### src/rtl/hsid_pkg.sv
// hsid_pkg -- shared constants and types for the HSID stream blocks.
//   HSID_WORD_WIDTH        : default data/address width
//   HSID_MEM_ACCESS_WIDTH  : default width of stream limit/stride/counters
//   HSID_MAX_OUTSTANDING   : default cap on granted-but-unanswered reads
//   HSID_STREAM_FIFO_DEPTH : default output buffer depth
//   hsid_x_obi_stream_state_t : stream reader FSM states
package hsid_pkg;

  localparam int HSID_WORD_WIDTH        = 32;
  localparam int HSID_MEM_ACCESS_WIDTH  = 16;
  localparam int HSID_MAX_OUTSTANDING   = 2;
  localparam int HSID_STREAM_FIFO_DEPTH = 4;

  typedef enum logic [2:0] {
    HXOS_IDLE    = 3'd0,
    HXOS_INIT    = 3'd1,
    HXOS_READING = 3'd2,
    HXOS_DRAIN   = 3'd3,
    HXOS_DONE    = 3'd4,
    HXOS_CLEAR   = 3'd5
  } hsid_x_obi_stream_state_t;

endpackage

### src/rtl/hsid_x_obi_inf_pkg.sv
// hsid_x_obi_inf_pkg -- OBI manager request / subordinate response bundles.
//   obi_req_t  : req, we, be, addr, wdata   (manager -> memory)
//   obi_resp_t : gnt, rvalid, rdata         (memory -> manager)
package hsid_x_obi_inf_pkg;

  typedef struct packed {
    logic        req;
    logic        we;
    logic [3:0]  be;
    logic [31:0] addr;
    logic [31:0] wdata;
  } obi_req_t;

  typedef struct packed {
    logic        gnt;
    logic        rvalid;
    logic [31:0] rdata;
  } obi_resp_t;

endpackage

### src/rtl/hsid_x_stream_fifo.sv
// hsid_x_stream_fifo -- show-ahead FIFO buffering read data for the consumer.
//   clk, rst_n  : clock, synchronous active-low reset (clears pointers and storage)
//   push/push_data : write one entry (caller guarantees room)
//   pop         : remove head; ignored when empty
//   flush       : drop all contents; wins over push and pop
//   head_data/head_valid : current head (zero when empty)
//   count       : number of stored entries
module hsid_x_stream_fifo #(
  parameter int WIDTH = 32,
  parameter int DEPTH = 4
) (
  input  logic                       clk,
  input  logic                       rst_n,
  input  logic                       push,
  input  logic [WIDTH-1:0]           push_data,
  input  logic                       pop,
  input  logic                       flush,
  output logic [WIDTH-1:0]           head_data,
  output logic                       head_valid,
  output logic [$clog2(DEPTH+1)-1:0] count
);

  localparam int PW = (DEPTH > 1) ? $clog2(DEPTH) : 1;
  localparam int CW = $clog2(DEPTH + 1);

  logic [WIDTH-1:0] mem_q [DEPTH];
  logic [PW-1:0]    wr_ptr_q, wr_ptr_d, rd_ptr_q, rd_ptr_d;
  logic [CW-1:0]    count_q, count_d;
  logic             do_push, do_pop;

  function automatic logic [PW-1:0] ptr_inc(input logic [PW-1:0] p);
    return (p == PW'(DEPTH - 1)) ? '0 : p + PW'(1);
  endfunction

  always_comb begin
    do_pop   = pop && (count_q != '0) && !flush;
    do_push  = push && !flush;
    wr_ptr_d = do_push ? ptr_inc(wr_ptr_q) : wr_ptr_q;
    rd_ptr_d = do_pop ? ptr_inc(rd_ptr_q) : rd_ptr_q;
    count_d  = count_q + CW'(do_push) - CW'(do_pop);
    if (flush) begin
      wr_ptr_d = '0;
      rd_ptr_d = '0;
      count_d  = '0;
    end
  end

  always_ff @(posedge clk) begin
    if (!rst_n) begin
      wr_ptr_q <= '0;
      rd_ptr_q <= '0;
      count_q  <= '0;
      for (int i = 0; i < DEPTH; i++) mem_q[i] <= '0;
    end else begin
      wr_ptr_q <= wr_ptr_d;
      rd_ptr_q <= rd_ptr_d;
      count_q  <= count_d;
      if (do_push) mem_q[wr_ptr_q] <= push_data;
    end
  end

  assign count      = count_q;
  assign head_valid = (count_q != '0);
  // Gate the head so an empty FIFO always presents zero.
  assign head_data  = head_valid ? mem_q[rd_ptr_q] : '0;

endmodule

### src/rtl/hsid_x_obi_stream_reader.sv
// hsid_x_obi_stream_reader -- strided OBI read streamer with buffered output.
//   clk, rst_n      : clock, synchronous active-low reset
//   obi_req/obi_rsp : OBI manager port (read-only: we=0, be=all ones)
//   start, clear    : begin a stream / abort back to IDLE
//   initial_addr, stride, limit : first byte address, word stride, word count (0 = all ones)
//   data_out, data_out_valid, data_out_ready : valid/ready output stream
//   idle, ready, done : status (done pulses for one cycle)
// Optional: define HSID_X_OBI_STREAM_PERF_EN to add perf_stall_cycles[31:0].
module hsid_x_obi_stream_reader
  import hsid_pkg::*;
#(
  parameter int WORD_WIDTH       = HSID_WORD_WIDTH,
  parameter int MEM_ACCESS_WIDTH = HSID_MEM_ACCESS_WIDTH,
  parameter int MAX_OUTSTANDING  = HSID_MAX_OUTSTANDING,
  parameter int FIFO_DEPTH       = HSID_STREAM_FIFO_DEPTH
) (
  input  logic                          clk,
  input  logic                          rst_n,
  output hsid_x_obi_inf_pkg::obi_req_t  obi_req,
  input  hsid_x_obi_inf_pkg::obi_resp_t obi_rsp,
  input  logic                          start,
  input  logic                          clear,
  input  logic [WORD_WIDTH-1:0]         initial_addr,
  input  logic [MEM_ACCESS_WIDTH-1:0]   stride,
  input  logic [MEM_ACCESS_WIDTH-1:0]   limit,
  output logic [WORD_WIDTH-1:0]         data_out,
  output logic                          data_out_valid,
  input  logic                          data_out_ready,
  output logic                          idle,
  output logic                          ready,
  output logic                          done
`ifdef HSID_X_OBI_STREAM_PERF_EN
  ,
  output logic [31:0]                   perf_stall_cycles
`endif
);

  localparam int OW = $clog2(MAX_OUTSTANDING + 1);
  localparam int CW = $clog2(FIFO_DEPTH + 1);

  hsid_x_obi_stream_state_t state_q, state_d;
  logic [WORD_WIDTH-1:0]       addr_q, addr_d;
  logic [MEM_ACCESS_WIDTH-1:0] stride_q, stride_d, limit_q, limit_d;
  logic [MEM_ACCESS_WIDTH-1:0] requests_q, requests_d, reads_q, reads_d;
  logic [OW-1:0]               outstanding_q, outstanding_d;
  logic [CW-1:0]               fifo_count;
  logic [WORD_WIDTH-1:0]       step;
  logic req, fire, rsp_in, push, pop, flush, aborting;

  always_comb begin
    // Credit rule: a request is only issued if its response is guaranteed a
    // FIFO slot, so pushes never need back-pressure. The terms can only fall
    // while req waits for gnt, which keeps req/addr stable until granted.
    req = (state_q == HXOS_READING) && (requests_q < limit_q)
          && (32'(outstanding_q) < 32'(MAX_OUTSTANDING))
          && ((32'(fifo_count) + 32'(outstanding_q)) < 32'(FIFO_DEPTH));
    fire     = req && obi_rsp.gnt;
    rsp_in   = obi_rsp.rvalid && (outstanding_q != '0);
    aborting = clear && (state_q inside {HXOS_INIT, HXOS_READING, HXOS_DRAIN, HXOS_DONE});
    // Flush on the abort edge too, so no stale head is visible in CLEAR.
    flush    = aborting || (state_q == HXOS_CLEAR);
    push     = rsp_in && (state_q inside {HXOS_READING, HXOS_DRAIN});
    pop      = data_out_valid && data_out_ready;
    step     = WORD_WIDTH'({stride_q, 2'b00});
  end

  always_comb begin
    state_d       = state_q;
    addr_d        = addr_q;
    stride_d      = stride_q;
    limit_d       = limit_q;
    requests_d    = requests_q;
    reads_d       = reads_q;
    // A grant racing a response in the same cycle leaves the count unchanged.
    outstanding_d = outstanding_q + OW'(fire) - OW'(rsp_in);
    if (fire) begin
      requests_d = requests_q + MEM_ACCESS_WIDTH'(1);
      addr_d     = addr_q + step;
    end
    if (push) reads_d = reads_q + MEM_ACCESS_WIDTH'(1);

    case (state_q)
      HXOS_IDLE:    if (start && !clear) state_d = HXOS_INIT;
      HXOS_INIT: begin
        addr_d     = initial_addr;
        stride_d   = stride;
        limit_d    = (limit == '0) ? '1 : limit;
        requests_d = '0;
        reads_d    = '0;
        state_d    = HXOS_READING;
      end
      HXOS_READING: if (requests_q == limit_q) state_d = HXOS_DRAIN;
      HXOS_DRAIN:   if ((reads_q == limit_q) && (fifo_count == '0)) state_d = HXOS_DONE;
      HXOS_DONE:    state_d = HXOS_IDLE;
      HXOS_CLEAR:   if (outstanding_q == '0) state_d = HXOS_IDLE;
      default:      state_d = HXOS_IDLE;
    endcase

    // Responses still in flight are tracked by outstanding and absorbed in CLEAR.
    if (aborting) begin
      state_d    = HXOS_CLEAR;
      requests_d = '0;
      reads_d    = '0;
    end
  end

  always_ff @(posedge clk) begin
    if (!rst_n) begin
      state_q       <= HXOS_IDLE;
      addr_q        <= '0;
      stride_q      <= '0;
      limit_q       <= '0;
      requests_q    <= '0;
      reads_q       <= '0;
      outstanding_q <= '0;
    end else begin
      state_q       <= state_d;
      addr_q        <= addr_d;
      stride_q      <= stride_d;
      limit_q       <= limit_d;
      requests_q    <= requests_d;
      reads_q       <= reads_d;
      outstanding_q <= outstanding_d;
    end
  end

  hsid_x_stream_fifo #(
    .WIDTH (WORD_WIDTH),
    .DEPTH (FIFO_DEPTH)
  ) u_fifo (
    .clk        (clk),
    .rst_n      (rst_n),
    .push       (push),
    .push_data  (obi_rsp.rdata),
    .pop        (pop),
    .flush      (flush),
    .head_data  (data_out),
    .head_valid (data_out_valid),
    .count      (fifo_count)
  );

  always_comb begin
    obi_req       = '0;
    obi_req.req   = req;
    obi_req.we    = 1'b0;
    obi_req.be    = '1;
    obi_req.addr  = addr_q;
  end

  assign idle  = (state_q == HXOS_IDLE);
  assign ready = (state_q == HXOS_IDLE);
  assign done  = (state_q == HXOS_DONE);

`ifdef HSID_X_OBI_STREAM_PERF_EN
  logic [31:0] perf_q, perf_d;
  logic        stall;

  always_comb begin
    stall  = (state_q inside {HXOS_READING, HXOS_DRAIN})
             && ((req && !obi_rsp.gnt) || (data_out_valid && !data_out_ready));
    perf_d = perf_q;
    if (state_q == HXOS_INIT) perf_d = '0;
    else if (stall && (perf_q != '1)) perf_d = perf_q + 32'd1;
  end

  always_ff @(posedge clk) begin
    if (!rst_n) perf_q <= '0;
    else        perf_q <= perf_d;
  end

  assign perf_stall_cycles = perf_q;
`endif

endmodule

### config.mk
export PLATFORM = ihp-sg13g2
export DESIGN_NAME = hsid_x_obi_stream_reader
export DESIGN_NICKNAME = d
export VERILOG_FILES = /design/src/rtl/hsid_pkg.sv /design/src/rtl/hsid_x_obi_inf_pkg.sv /design/src/rtl/hsid_x_stream_fifo.sv /design/src/rtl/hsid_x_obi_stream_reader.sv
export SDC_FILE = /design/constraint.sdc
export NUM_CORES = 1
export LEC_CHECK = 0
export ABC_AREA = 1
export BUFFER_PORTS_ARGS = -buffer_cell sg13g2_buf_2
export CAP_MARGIN = 40
export CORE_MARGIN = 20
export CORE_UTILIZATION = 33
export DETAILED_ROUTE_END_ITERATION = 12
export GPL_ROUTABILITY_DRIVEN = 0
export GPL_TIMING_DRIVEN = 0
export PLACE_DENSITY_LB_ADDON = 0.2
export SLEW_MARGIN = 25
export SYNTH_ARGS = -nofsm -noshare
export SYNTH_HDL_FRONTEND = slang
export SYNTH_SLANG_ARGS = --single-unit
### constraint.sdc
create_clock -name clk -period 4.3 [get_ports clk]
set_input_delay 0.86 -clock clk [delete_from_list [all_inputs] [get_ports clk]]
set_output_delay 0.86 -clock clk [all_outputs]
set_load 0.01 [all_outputs]
# After elaboration in Yosys (flattened, before gate mapping)
# Memory sizes are Yosys's and may differ from the RTL's. A register that Yosys moved wholly into a read port is not among the register bits.
# Index checks and enable logic that the tools add are counted.
dict set report totals {
  mem_bits_rw 128
  romBits 0
  wordCells 95
  latch_bits 0
  register_bits 108
  input_bits 103
  out_inout_bits 106
  mem_count 1
}
dict set report classes {
  eq_ne 17
  n_lt_le_gt_ge 3
  add_sub_neg 10
  n_div 0
  n_shift 0
  n_bitwise 1
  reduce_logical 31
  n_mul 0
  n_mux 21
}
# memory words width rd rd_ports_with_merged_regs write_ports line
set memory_table {}
lappend memory_table {u_fifo.mem_q 4 32 1 1 4 hsid_x_stream_fifo.sv:26} ;# logic [WIDTH-1:0] mem_q [DEPTH];
# cell n
set ops {}
lappend ops {{$mux 32} 4}
lappend ops {{$add 16x1->16 const B} 2}
lappend ops {{$add 32x18->32} 1}
lappend ops {{$eq 16x16->1} 2}
lappend ops {{$reduce_or 32->1} 1}
lappend ops {{$logic_not 16->1} 1}
lappend ops {{$lt 16x16->1} 1}
lappend ops {{$mux 16} 1}
lappend ops {{$mux 3} 5}
lappend ops {{$pmux 3 s5} 1}
lappend ops {{$logic_and 1x1->1} 13}
lappend ops {{$mux 2} 5}
lappend ops {{$ne 3x2->1 const B} 3}
lappend ops {{$ne 2x1->1 const B} 4}
lappend ops {{$reduce_and 4->1} 2}
lappend ops {{$eq 3x2->1 const B} 2}
lappend ops {{$eq 3x3->1 const B} 2}
lappend ops {{$logic_not 3->1} 2}
lappend ops {{$reduce_bool 2->1} 3}
lappend ops {{$mux 1} 5}
lappend ops {{$add 2x1->2 const B} 2}
lappend ops {{$add 3x2->4} 1}
lappend ops {{$eq 2x2->1 const B} 2}
lappend ops {{$lt 4x3->1 const B} 1}
lappend ops {{15 further kinds} 17}

# Depth between registers and ports, before layout
# Gate-level depths: netlist (run 1).
dict set report depth {
  ltp_word 11
  ltp_mapped 31
  ltp_nobuf 31
}

# Modules after synthesis
# From an unflattened synthesis (run 1), not the netlist that was laid out.
dict set report unflattened {
  cells_unflattened 1636
  area_unflattened_um2 23610.5
}
# module cells_per_inst seq_area_each_um2 area_each_um2 instances
set modules_own_cells {}
lappend modules_own_cells {hsid_x_stream_fifo 760 6711.5 12143.8 1}
lappend modules_own_cells {hsid_x_obi_stream_reader 876 4947.9 11466.7 1}

# Worst setup path before layout (run 1)
# Ideal clock, no wire load.
dict set report synth_path {
  path_kind {input port to flip-flop}
  start {input obi_rsp[32] (netlist bit)}
  end {register reads_q[15]}
  path_slack_ps 1760
  path_stages 30
  n_path_buf 0
  t_arrival_ps 2420
  setup_ps 120
  required_ps 4180
  path_cell_list {nor2b_2 -> inv_4 -> nor3_2 -> inv_2 -> nor2b_2 -> nand2_2 -> inv_4 -> nand2_2 -> inv_4 -> nand2_2 -> inv_4 -> nand2_2 -> inv_4 -> nand2_2 -> inv_4 -> nand2_2 -> inv_4 -> nand2_2 -> inv_4 -> nand2_2 -> inv_4 -> nand2_2 -> nor2_2 -> nand2_2 -> inv_4 -> nand2_2 -> nor2b_2 -> nand2_2 -> xnor2_1 -> nor2_2}
}
# item line
set synth_rtl {}
lappend synth_rtl {{start: declaration} hsid_x_obi_stream_reader.sv:20} ;# input hsid_x_obi_inf_pkg::obi_resp_t obi_rsp,
lappend synth_rtl {{end signal: assignment} hsid_x_obi_stream_reader.sv:122} ;# reads_q <= reads_d;
lappend synth_rtl {{end: declaration} hsid_x_obi_stream_reader.sv:44} ;# logic [MEM_ACCESS_WIDTH-1:0] requests_q, requests_d, reads_q, reads_d;

==> results.py, run 1 <==
metrics = {
    "run_status": {
        "outcome": "finished clean",
    },
    "detailed_routing": {
        "first_pass_iters": 5,
        "drc": 0,
        "avgViaCountPerCell": 5.43,
        "initialDrtViolationCount": 453,
        "finalWirelength_um": 57600,
        "avgRoutedWirePerCell_um": 26.8,
        "vias": 11690,
        "ant_nets": 0,
    },
    "clock_tree": {
        "ctsHoldBuffers": 0,
        "root_buffer": "buf_8",
        "cts.sinks": 238,
        "cts_tree": "built",
        "clk_latency_ns": 0.29,
        "cts.clk_slew.worst_paths_ns": 0.03,
        "cts_resized": 0,
        "cts_buffer_depth": 3,
        "post-cts-setup-buffer-count": 0,
        "cts-htree-levels": 3,
        "cts_buffers": 39,
    },
    "sta": {
        "finalHoldViolCount": 0,
        "relSlewSlack": 0.876,
        "setup_violations": 0,
        "tightest_slew_ns": 0.311,
        "fin_crit_sh": 0.629,
        "clock_skew_ns": 0.0121,
        "drv_fanout": 0,
        "period_minus_slack_ns": 2.71,
        "rsz0062_at_grt": "no",
        "tns_ns": 0,
        "max_freq_mhz": 369,
        "drv_slew": 0,
    },
    "synthesis": {
        "syn_area_um2": 23200,
        "synth_seq_cells": 238,
        "synth.distinct_cells": 31,
        "avgSynthCellArea_um2": 14.6,
        "synthCells": 1590,
        "synth_ff_type": "dfrbpq_1",
        "seq_area_frac_synth": 0.502,
        "ys_warn_count": 1,
    },
    "critical_path": {
        "arrival_ns": 1.85,
        "cp_max_fo": 8,
        "required_ns": 3.44,
        "path_common_cell": "buf_1",
        "worstSetupEndpointType": "primary output",
        "slowest_stage": "buf_1",
        "r2r_cells": 15,
        "startpoint_type": "flop",
        "r2r_start": "limit_q[6]",
        "cpPeakStageDelay_ns": 0.23,
        "crit_type": "reg2out",
        "path_cells": "buf_1 > inv_1 > buf_1 > buf_1 > buf_1 > buf_1 > o21ai_1 > a21oi_1 > buf_2",
    },
    "floorplan": {
        "die_w_um": 305,
        "initial_core_util": 0.336,
        "die-area_um2": 93200,
        "n_tap_cell": 0,
        "die_h_um": 305,
        "coreArea_um2": 69100,
        "row_count": 69,
        "pin_count": 209,
    },
    "placed_design": {
        "dp_hpwl_um": 46900,
        "portBuffers": 170,
        "dp.cells": 2112,
    },
    "power_and_ir_drop": {
        "switchingPower_w": 0.00204,
        "power.leakage_nw": 2620,
        "seqPwrFrac": 0.484,
        "internal_power_w": 0.00523,
        "ir_worst_vdd_mv": 4.68,
        "power_density_nw_per_um2": 251,
        "p_clk_frac": 0.263,
        "swShare": 0.280,
        "combPwrFrac": 0.252,
    },
    "hold_path": {
        "min-delay-start": "u_fifo.mem_q[1][15]",
        "hold_path_class": "reg2reg",
        "hold_depth": 2,
    },
    "cells_and_area": {
        "nNetsFinal": 2256,
        "areaGrowthSynthToFinish_pct": 24.8,
        "final_cells": 2154,
        "utilization": 0.420,
        "antenna_cells": 0,
        "drive_above_1_share": 0.123,
    },
    "grt": {
        "grt_pass1_wl_um": 86600,
        "grt.total_usage": 0.0801,
        "grt_remaining_overflow": 0,
        "grt_antenna_before_repair": 0,
        "grt_max_degree": 9,
        "grt_pass1_vias": 12305,
    },
    "flow_run": {
        "cap_violations": 0,
    },
}
==> layout by cell type, fill, tap and decap left out <==
master,n
inv_1,184
a21oi_1,162
nand2b_1,77
nor2_2,7
nor2_1,140
nand3b_1,4
a21o_1,6
nor2b_2,4
nor3_2,2
buf_1,200
a221oi_1,22
and2_1,2
xor2_1,12
nor4_1,10
inv_2,4
xnor2_1,19
inv_4,10
buf_8,10
tielo,33
mux2_1,32
nand2_1,181
a22oi_1,5
buf_2,170
tiehi,242
nand4_1,6
dfrbpq_1,238
nand2_2,27
nand3_1,61
nor2b_1,7
nor3_1,52
buf_16,32
o21ai_1,191
and3_1,2
==> per-layer routing <==
| metal | vias up | track usage | wire length, µm |
|---|---|---|---|
| Metal5 | - | 0 | 36 |
| Metal4 | 4 | 0.00119 | 1550 |
| Metal3 | 221 | 0.133 | 26200 |
| Metal2 | 5261 | 0.192 | 29800 |
| Metal1 | 6204 | - | - |
==> power by group through the flow <==
stage          registers, W  clock network (W)  logic [W]
6_report            0.00352            0.00191    0.00183
5_1_grt             0.00355            0.00202    0.00205
4_1_cts             0.00352            0.00194    0.00184
3_5_place_dp        0.00355                  0    0.00183
3_3_place_gp        0.00354                  0    0.00169
2_1_floorplan       0.00352                  0    0.00109
==> state kept, by name, summed over array words and instances, names as in the netlist, named ones only <==
register,count
u_fifo.mem_q,128
addr_q,32
limit_q,16
reads_q,16
requests_q,16
stride_q,16
state_q,3
u_fifo.count,3
outstanding_q,2
u_fifo.rd_ptr_q,2
u_fifo.wr_ptr_q,2
==> cells by family (layout without fill, tap and decap cells) <==
group | count (synthesis) | in the layout | synth area share
XOR/XNOR | 31 | 31 | 0.0194
other | 2 | 275 | 0.000625
multiplexers | 32 | 32 | 0.0250
AO/OA/AOI/OAI | 386 | 386 | 0.157
buffers and inverters | 319 | 610 | 0.0876
flip-flops | 238 | 238 | 0.502
AND/OR/NAND/NOR | 582 | 582 | 0.208
==> cells in the mapped netlist, types with 6 or more instances <==
cell | number | area share
a21o_1 | 6 | 0.0033
a21oi_1 | 162 | 0.063
a221oi_1 | 22 | 0.014
buf_1 | 121 | 0.038
dfrbpq_1 | 238 | 0.50
inv_1 | 184 | 0.043
inv_4 | 10 | 0.0047
mux2_1 | 32 | 0.025
nand2_1 | 181 | 0.057
nand2_2 | 27 | 0.013
nand2b_1 | 77 | 0.030
nand3_1 | 61 | 0.024
nand4_1 | 6 | 0.0028
nor2_1 | 140 | 0.044
nor2_2 | 7 | 0.0033
nor2b_1 | 7 | 0.0027
nor3_1 | 52 | 0.020
nor4_1 | 10 | 0.0047
o21ai_1 | 191 | 0.075
xnor2_1 | 19 | 0.012
xor2_1 | 12 | 0.0075
==> cell type report <==
cell class              instances  area, µm²
plain buffers                 122        902
clock buffers                  41       1660
clock inverters                 1       7.26
fillers                      4376      40100
inverters                     197       1130
multi-input cells            1031       9520
flip-flops and latches        238      11700
tie cells                     275       2000
repair buffers                249       2120
==> critical path, delay by kind of cell (launching register included) <==
| kind | cells | cell delay, ns |
|---|---|---|
| compound gates | 2 | 0.28 |
| buf+inv | 7 | 1.11 |
| flops | 1 | 0.16 |
==> path summary, 6_finish.rpt <==
| path | end | slack [ns] |
|---|---|---|
| worst min-delay path | u_fifo.mem_q[1][15] | 0.28 |
| worst max-delay path | data_out[27] | 1.59 |
| worst min register to register | u_fifo.mem_q[1][15] | 0.28 |
| worst max register to register | addr_q[16] | 1.89 |
==> stage by stage <==
step / hold WS, ns / instance area [µm²] / total power (W) / setup WS [ns]
after floorplan: 0.266 / 25200 / 0.00461 / 1.76
after global placement: 0.275 / 26800 / 0.00523 / 1.53
after detailed placement: 0.279 / 27300 / 0.00537 / 1.49
after CTS: 0.287 / 29000 / 0.00730 / 1.56
after global routing: 0.298 / 29000 / 0.00762 / 1.43
final: 0.284 / 29000 / 0.00727 / 1.59
Note: power is estimated with default switching activity, not from simulation.
==> inputs of run 2 (changes only) <==
- ABC_AREA: 1 -> 0
- clock period: 4.3 -> 2.4 ns (I/O delays scaled with it)
==> results.py, run 2 <==
metrics = {
    "hold_path": {
        "hold_path_end": "u_fifo.mem_q[1][9]",
        "hold_depth": 2,
        "min-delay-start": "u_fifo.mem_q[1][9]",
        "hold_path_class": "reg2reg",
    },
    "cells_and_area": {
        "regArea_um2": 11700,
        "num-fill-cells": 4339,
        "largest_reg_flops": 128,
        "layout_common_cells": "tiehi (242), dfrbpq_1 (238), buf_1 (214)",
        "antenna_cells": 0,
        "multi_input_area_um2": 9820,
        "nNetsFinal": 2127,
        "areaGrowthSynthToFinish_pct": 24.8,
        "drive_above_1_share": 0.119,
        "top_regs": "u_fifo.mem_q (128), addr_q (32)",
        "largest_register": "u_fifo.mem_q",
        "mostFrequentLayoutCell": "tiehi",
    },
    "synthesis": {
        "synth.distinct_cells": 34,
        "ys_warn_count": 1,
        "synth.top_cells.by_count": "dfrbpq_1 (238), o21ai_1 (154), inv_1 (146)",
        "avgSynthCellArea_um2": 16.0,
        "syn_area_um2": 23400,
        "synthCells": 1461,
        "synth.largest_area_cell": "dfrbpq_1",
        "ys_top_cells_by_area": "dfrbpq_1 (50%), o21ai_1 (6.0%), mux4_1 (5.2%), buf_1 (4.5%), nand2_1 (4.4%)",
        "synth_ff_type": "dfrbpq_1",
        "seq_area_frac_synth": 0.498,
        "synth_most_common_cell": "dfrbpq_1",
        "synth_seq_cells": 238,
        "synth.top_cell.area_share": 0.498,
    },
    "critical_path": {
        "worstSetupEndpointType": "flop",
        "crit_type": "reg2reg",
        "crit_start": "state_q[1]",
        "required_ns": 2.59,
        "critical-path-top-delay-family": "buffers and inverters",
        "critPathBufInv": 8,
        "cpPeakStageDelay_ns": 0.23,
        "arrival_ns": 2.37,
        "path_common_cell": "buf_1",
        "path_cells": "buf_1 > buf_1 > o21ai_1 > a221oi_1 > nand2b_1 > buf_1 > buf_2 > nor2_2 > and2_1 > buf_1 > buf_1 > buf_1 > a22oi_1 > inv_1",
        "startpoint_type": "flop",
        "r2r_start": "state_q[1]",
        "r2r_cells": 14,
        "slowest_stage": "buf_1",
        "r2r-end": "u_fifo.mem_q[2][8]",
        "worst-r2r-setup-slack_ns": 0.22,
        "cp_max_fo": 8,
        "crit_cells": 14,
    },
    "sta": {
        "drv_fanout": 0,
        "fin_crit_sh": 0.908,
        "relSlewSlack": 0.880,
        "max_freq_mhz": 459,
        "setup_violations": 0,
        "period_minus_slack_ns": 2.18,
        "rsz0062_at_grt": "no",
        "clock_skew_ns": 0.00734,
        "drv_slew": 0,
        "finalHoldViolCount": 0,
        "tightest_slew_ns": 0.302,
        "setup_ws_ns": 0.222,
    },
    "power_and_ir_drop": {
        "internal_power_w": 0.00897,
        "power_density_nw_per_um2": 404,
        "p_clk_frac": 0.292,
        "switchingPower_w": 0.00282,
        "power.total_w": 0.0118,
        "combPwrFrac": 0.179,
        "power.leakage_nw": 2620,
        "swShare": 0.239,
        "seqPwrFrac": 0.530,
        "ir_worst_vdd_mv": 13.3,
    },
    "clock_tree": {
        "cts.clk_slew.worst_paths_ns": 0.03,
        "clk_latency_ns": 0.31,
        "cts_buffer_depth": 3,
        "cts-htree-levels": 3,
        "cts_buffers": 39,
        "root_buffer": "buf_8",
        "ctsHoldBuffers": 0,
        "cts_tree": "built",
        "cts.sinks": 238,
    },
    "grt": {
        "grt_pass1_wl_um": 85500,
        "grt.total_usage": 0.0797,
        "grt_pass1_vias": 11514,
        "grt_max_degree": 9,
        "grt_antenna_before_repair": 0,
        "grt_remaining_overflow": 0,
    },
    "detailed_routing": {
        "drc": 0,
        "wl_metal3_um": 26900,
        "wl_metal4_um": 853,
        "ant_nets": 0,
        "vias": 10994,
        "highest_layer": "Metal4",
        "first_pass_iters": 5,
        "finalWirelength_um": 57700,
        "avgViaCountPerCell": 5.43,
        "metal2_length_um": 30000,
        "initialDrtViolationCount": 461,
        "avgRoutedWirePerCell_um": 28.5,
    },
    "flow_run": {
        "cap_violations": 0,
    },
    "placed_design": {
        "dp_hpwl_um": 45900,
        "portBuffers": 169,
        "place_ws_ns": -0.113,
    },
    "floorplan": {
        "die_h_um": 306,
        "initial_core_util": 0.338,
        "row_count": 69,
        "n_tap_cell": 0,
        "coreArea_um2": 69400,
        "die_w_um": 306,
        "die-area_um2": 93800,
        "pin_count": 209,
    },
    "run_status": {
        "outcome": "finished clean",
    },
}
-- run 2: cell count changes after synthesis, moves of 29 or more --
cell	before	now
a21oi_1	162	76
nor2_1	140	101
nand2b_1	77	16
o21ai_1	191	154
xor2_1	12	47
a22oi_1	5	42
nor2b_1	7	47
inv_1	184	146
nand2_1	181	141
xnor2_1	19	48
mux4_1	0	32
-- run 2: stage by stage --
stage	util	area, µm²	hold WS (ns)	std cells	TNS [ns]
after global placement	0.388	26900	0.276	1903	0
after floorplan	-	25400	0.266	1734	0
final	0.421	29200	0.289	2025	0
after global routing	0.421	29200	0.304	2025	0
after detailed placement	0.396	27500	0.282	1980	-4.12
after CTS	0.420	29200	0.289	2022	0
-- run 2: cell type report --
cell class                      instances  area share
Clock inverter                          1    0.000248
Sequential cell                       238       0.399
Timing Repair Buffer                  249      0.0730
Tie cell                              275      0.0683
Inverter                              146      0.0272
Multi-Input combinational cell        921       0.336
Buffer                                154      0.0390
Clock buffer                           41      0.0570
-- run 2: worst max path at each step --
stage                    endpoint  slack [ns]
4_1_cts        u_fifo.mem_q[2][8]        0.02
3_5_place_dp   u_fifo.mem_q[2][8]       -0.11
5_1_grt        u_fifo.mem_q[2][8]        0.01
2_1_floorplan         reads_q[15]        0.64
6_report       u_fifo.mem_q[2][8]        0.22
3_3_place_gp   u_fifo.mem_q[2][8]        0.08
-- run 2: layer usage --
metal   up-vias  track usage
Metal3      135        0.135
Metal4        0            0
Metal2     4925        0.190
Metal5        -            0
Metal1     5934            -
-- run 2: worst min-delay path, delay by kind of cell, from the launching register on --
family | cells | cell delay (ns)
flops | 1 | 0.17
compound gates | 1 | 0.04
simple gates | 1 | 0.04
-- run 2: power groups by stage --
| stage | Sequential [W] | Clock, W | Combinational (W) |
|---|---|---|---|
| 6_report | 0.00625 | 0.00344 | 0.00211 |
| 5_1_grt | 0.00629 | 0.00363 | 0.00236 |
| 4_1_cts | 0.00625 | 0.00349 | 0.00212 |
| 3_5_place_dp | 0.00629 | 0 | 0.00211 |
| 3_3_place_gp | 0.00629 | 0 | 0.00198 |
| 2_1_floorplan | 0.00623 | 0 | 0.00125 |
-- run 2: kinds of logic after synthesis --
group	after synthesis	synth area share
other cells	2	0.000620
buf+inv	300	0.0826
simple gates	496	0.182
xor+xnor	95	0.0589
flops	238	0.498
compound gates	291	0.120
mux	39	0.0575
-- run 2: timing repair --
action | CTS | global route
gates resized for setup | 1 | 12
setup buffers | 0 | 3
endpoints found under the setup margin | 2 | 89
pin swaps | 0 | 2
hold endpoints to repair | 0 | 0
==> inputs of run 3 (changes only) <==
- SYNTH_HIERARCHICAL: default -> 1
==> results.py, run 3 <==
metrics = {
    "synthesis": {
        "avgSynthCellArea_um2": 16.7,
        "synth_compound_area_frac": 0.0920,
        "synthCells": 1503,
        "synth.top_cells.by_count": "dfrbpq_1 (238), nor2_1 (123), buf_1 (121)",
        "syn_area_um2": 25200,
        "seq_area_frac_synth": 0.463,
        "synth_comb_area_leader": "simple AND/OR/NAND/NOR gates",
        "synth.largest_area_cell": "dfrbpq_1",
        "synthXorXnorAreaFrac": 0.0444,
        "ys_warn_count": 4,
        "synth_most_common_cell": "dfrbpq_1",
        "synthSimpleGateAreaFrac": 0.216,
        "synth_mux_area_frac": 0.105,
        "synth.top_cell.area_share": 0.463,
        "synth_seq_cells": 238,
        "ys_top_cells_by_area": "dfrbpq_1 (46%), mux2_1 (5.7%), mux4_1 (4.8%), nor2_1 (3.5%), buf_1 (3.5%)",
        "synth.distinct_cells": 38,
        "synth_ff_type": "dfrbpq_1",
    },
    "detailed_routing": {
        "wl_metal3_um": 27600,
        "finalWirelength_um": 61100,
        "drc": 0,
        "avgViaCountPerCell": 5.69,
        "highest_layer": "Metal4",
        "metal2_length_um": 31800,
        "initialDrtViolationCount": 511,
        "ant_nets": 0,
        "avgRoutedWirePerCell_um": 29.5,
        "vias": 11779,
        "wl_metal4_um": 1740,
        "first_pass_iters": 5,
    },
    "cells_and_area": {
        "drive_above_1_share": 0.131,
        "largest_register": "u_fifo/mem_q",
        "final_area_um2": 31000,
        "layout_common_cells": "tiehi (242), dfrbpq_1 (237), buf_1 (200)",
        "nNetsFinal": 2172,
        "antenna_cells": 0,
        "areaGrowthSynthToFinish_pct": 23.1,
        "mostFrequentLayoutCell": "tiehi",
        "utilization": 0.413,
        "top_regs": "u_fifo/mem_q (128), addr_q (32)",
        "num-fill-cells": 4664,
        "largest_reg_flops": 128,
    },
    "power_and_ir_drop": {
        "switchingPower_w": 0.00306,
        "p_clk_frac": 0.283,
        "seqPwrFrac": 0.513,
        "swShare": 0.251,
        "ir_worst_vdd_mv": 8.49,
        "combPwrFrac": 0.204,
        "power_density_nw_per_um2": 394,
        "internal_power_w": 0.00914,
        "power.leakage_nw": 2890,
    },
    "floorplan": {
        "die_h_um": 316,
        "die-area_um2": 99900,
        "row_count": 72,
        "n_tap_cell": 0,
        "pin_count": 209,
        "initial_core_util": 0.336,
        "coreArea_um2": 75000,
        "die_w_um": 316,
    },
    "sta": {
        "max_freq_mhz": 443,
        "tightest_slew_ns": 0.488,
        "setup_violations": 0,
        "drv_fanout": 0,
        "whs_ns": 0.306,
        "finalHoldViolCount": 0,
        "period_minus_slack_ns": 2.26,
        "clock_skew_ns": 0.00855,
        "drv_slew": 0,
        "setup_ws_ns": 0.142,
        "relSlewSlack": 0.805,
        "fin_crit_sh": 0.941,
        "tns_ns": 0,
    },
    "placed_design": {
        "portBuffers": 169,
        "dp_hpwl_um": 48600,
        "place_ws_ns": -0.109,
        "dpl_cell_area_um2": 29300,
    },
    "run_status": {
        "outcome": "finished clean",
    },
    "critical_path": {
        "crit_type": "reg2out",
        "path_common_cell": "buf_1",
        "required_ns": 1.92,
        "cpPeakStageDelay_ns": 0.40,
        "arrival_ns": 1.78,
        "critical-path-top-delay-family": "buffers and inverters",
        "cp_max_fo": 8,
        "slowest_stage": "buf_1",
        "worstSetupEndpointType": "primary output",
        "startpoint_type": "flop",
        "path_cells": "buf_1 > buf_4 > buf_1 > mux4_1 > and2_1 > buf_2",
        "critPathBufInv": 4,
    },
    "grt": {
        "grt_remaining_overflow": 0,
        "grt_pass1_wl_um": 90500,
        "grt_pass1_vias": 12272,
        "grt.total_usage": 0.0794,
        "grt_max_degree": 9,
        "grt_antenna_before_repair": 0,
    },
    "clock_tree": {
        "clk_latency_ns": 0.31,
        "cts-htree-levels": 3,
        "cts_buffers": 39,
        "cts.sinks": 238,
        "cts_tree": "built",
        "cts_buffer_depth": 3,
        "root_buffer": "buf_8",
        "cts.clk_slew.worst_paths_ns": 0.03,
    },
    "flow_run": {
        "cap_violations": 0,
    },
    "hold_path": {
        "hold_path_class": "reg2reg",
    },
}
## run 3: cell types whose count changed in the layout (fill, tap and decap cells not counted), moves of 24 or more
| cell | change |
|---|---|
| nand3_1 | -31 |
| nor3_1 | +68 |
| nor2_1 | +24 |
| inv_1 | -56 |
| and2_1 | +79 |
| mux2_1 | +72 |
| a21o_1 | +63 |
| a22oi_1 | -36 |
| o21ai_1 | -98 |
| nand2_1 | -66 |
| xor2_1 | -30 |
| nor2b_1 | -25 |
## run 3: cell type report
| class | count | area (µm²) | share of cell area |
|---|---|---|---|
| Sequential cell | 238 | 11700 | 0.376 |
| Multi-Input combinational cell | 1008 | 11500 | 0.372 |
| Timing Repair Buffer | 255 | 2180 | 0.0703 |
| Tie cell | 275 | 2000 | 0.0644 |
| Clock buffer | 41 | 1660 | 0.0537 |
| Buffer | 161 | 1450 | 0.0468 |
| Inverter | 91 | 497 | 0.0160 |
| Clock inverter | 1 | 7.26 | 0.000234 |
## run 3: logic make-up after synthesis
logic type,Yosys count
AOI/OAI and AO/OA,216
xor gates and xnor gates,77
buffers and inverters,254
DFF,238
muxes,111
other,3
and+or+nand+nor,604
## run 3: power by group through the flow
stage,clock network (W),registers [W],logic (W)
finish,0.00346,0.00627,0.00248
global route,0.00366,0.00632,0.00276
detailed placement,0,0.00631,0.00245
CTS,0.00351,0.00626,0.00246
floorplan,0,0.00622,0.00150
global placement,0,0.00630,0.00229
## run 3: repair_timing
item / in CTS / in global routing
setup buffers: 0 / 5
gates cloned: 0 / 0
hold endpoints to repair: 0 / 0
setup endpoints to repair: 6 / 2
pin swaps: 1 / 5
gates resized for setup: 4 / 4
hold buffers: 0 / 0
## run 3: final timing paths
path	from	end	slack, ns	depth (start not counted)
max	flop	data_out[15]	0.14	6
min	u_fifo/mem_q[1][25]	u_fifo/mem_q[1][25]	0.31	1
max reg2reg	state_q[1]	addr_q[11]	0.15	16
min reg2reg	u_fifo/mem_q[1][25]	u_fifo/mem_q[1][25]	0.31	1
## run 3: metal layers
layer   track usage  vias to the layer above
Metal1            -                     6174
Metal2        0.191                     5382
Metal3        0.131                      223
Metal4     0.000769                        0
Metal5            0                        -
## run 3: per-stage QoR
stage	power, W	cells
floorplan	0.00773	1775
global placement	0.00859	1944
detailed placement	0.00876	2025
CTS	0.0122	2067
global route	0.0127	2070
finish	0.0122	2070
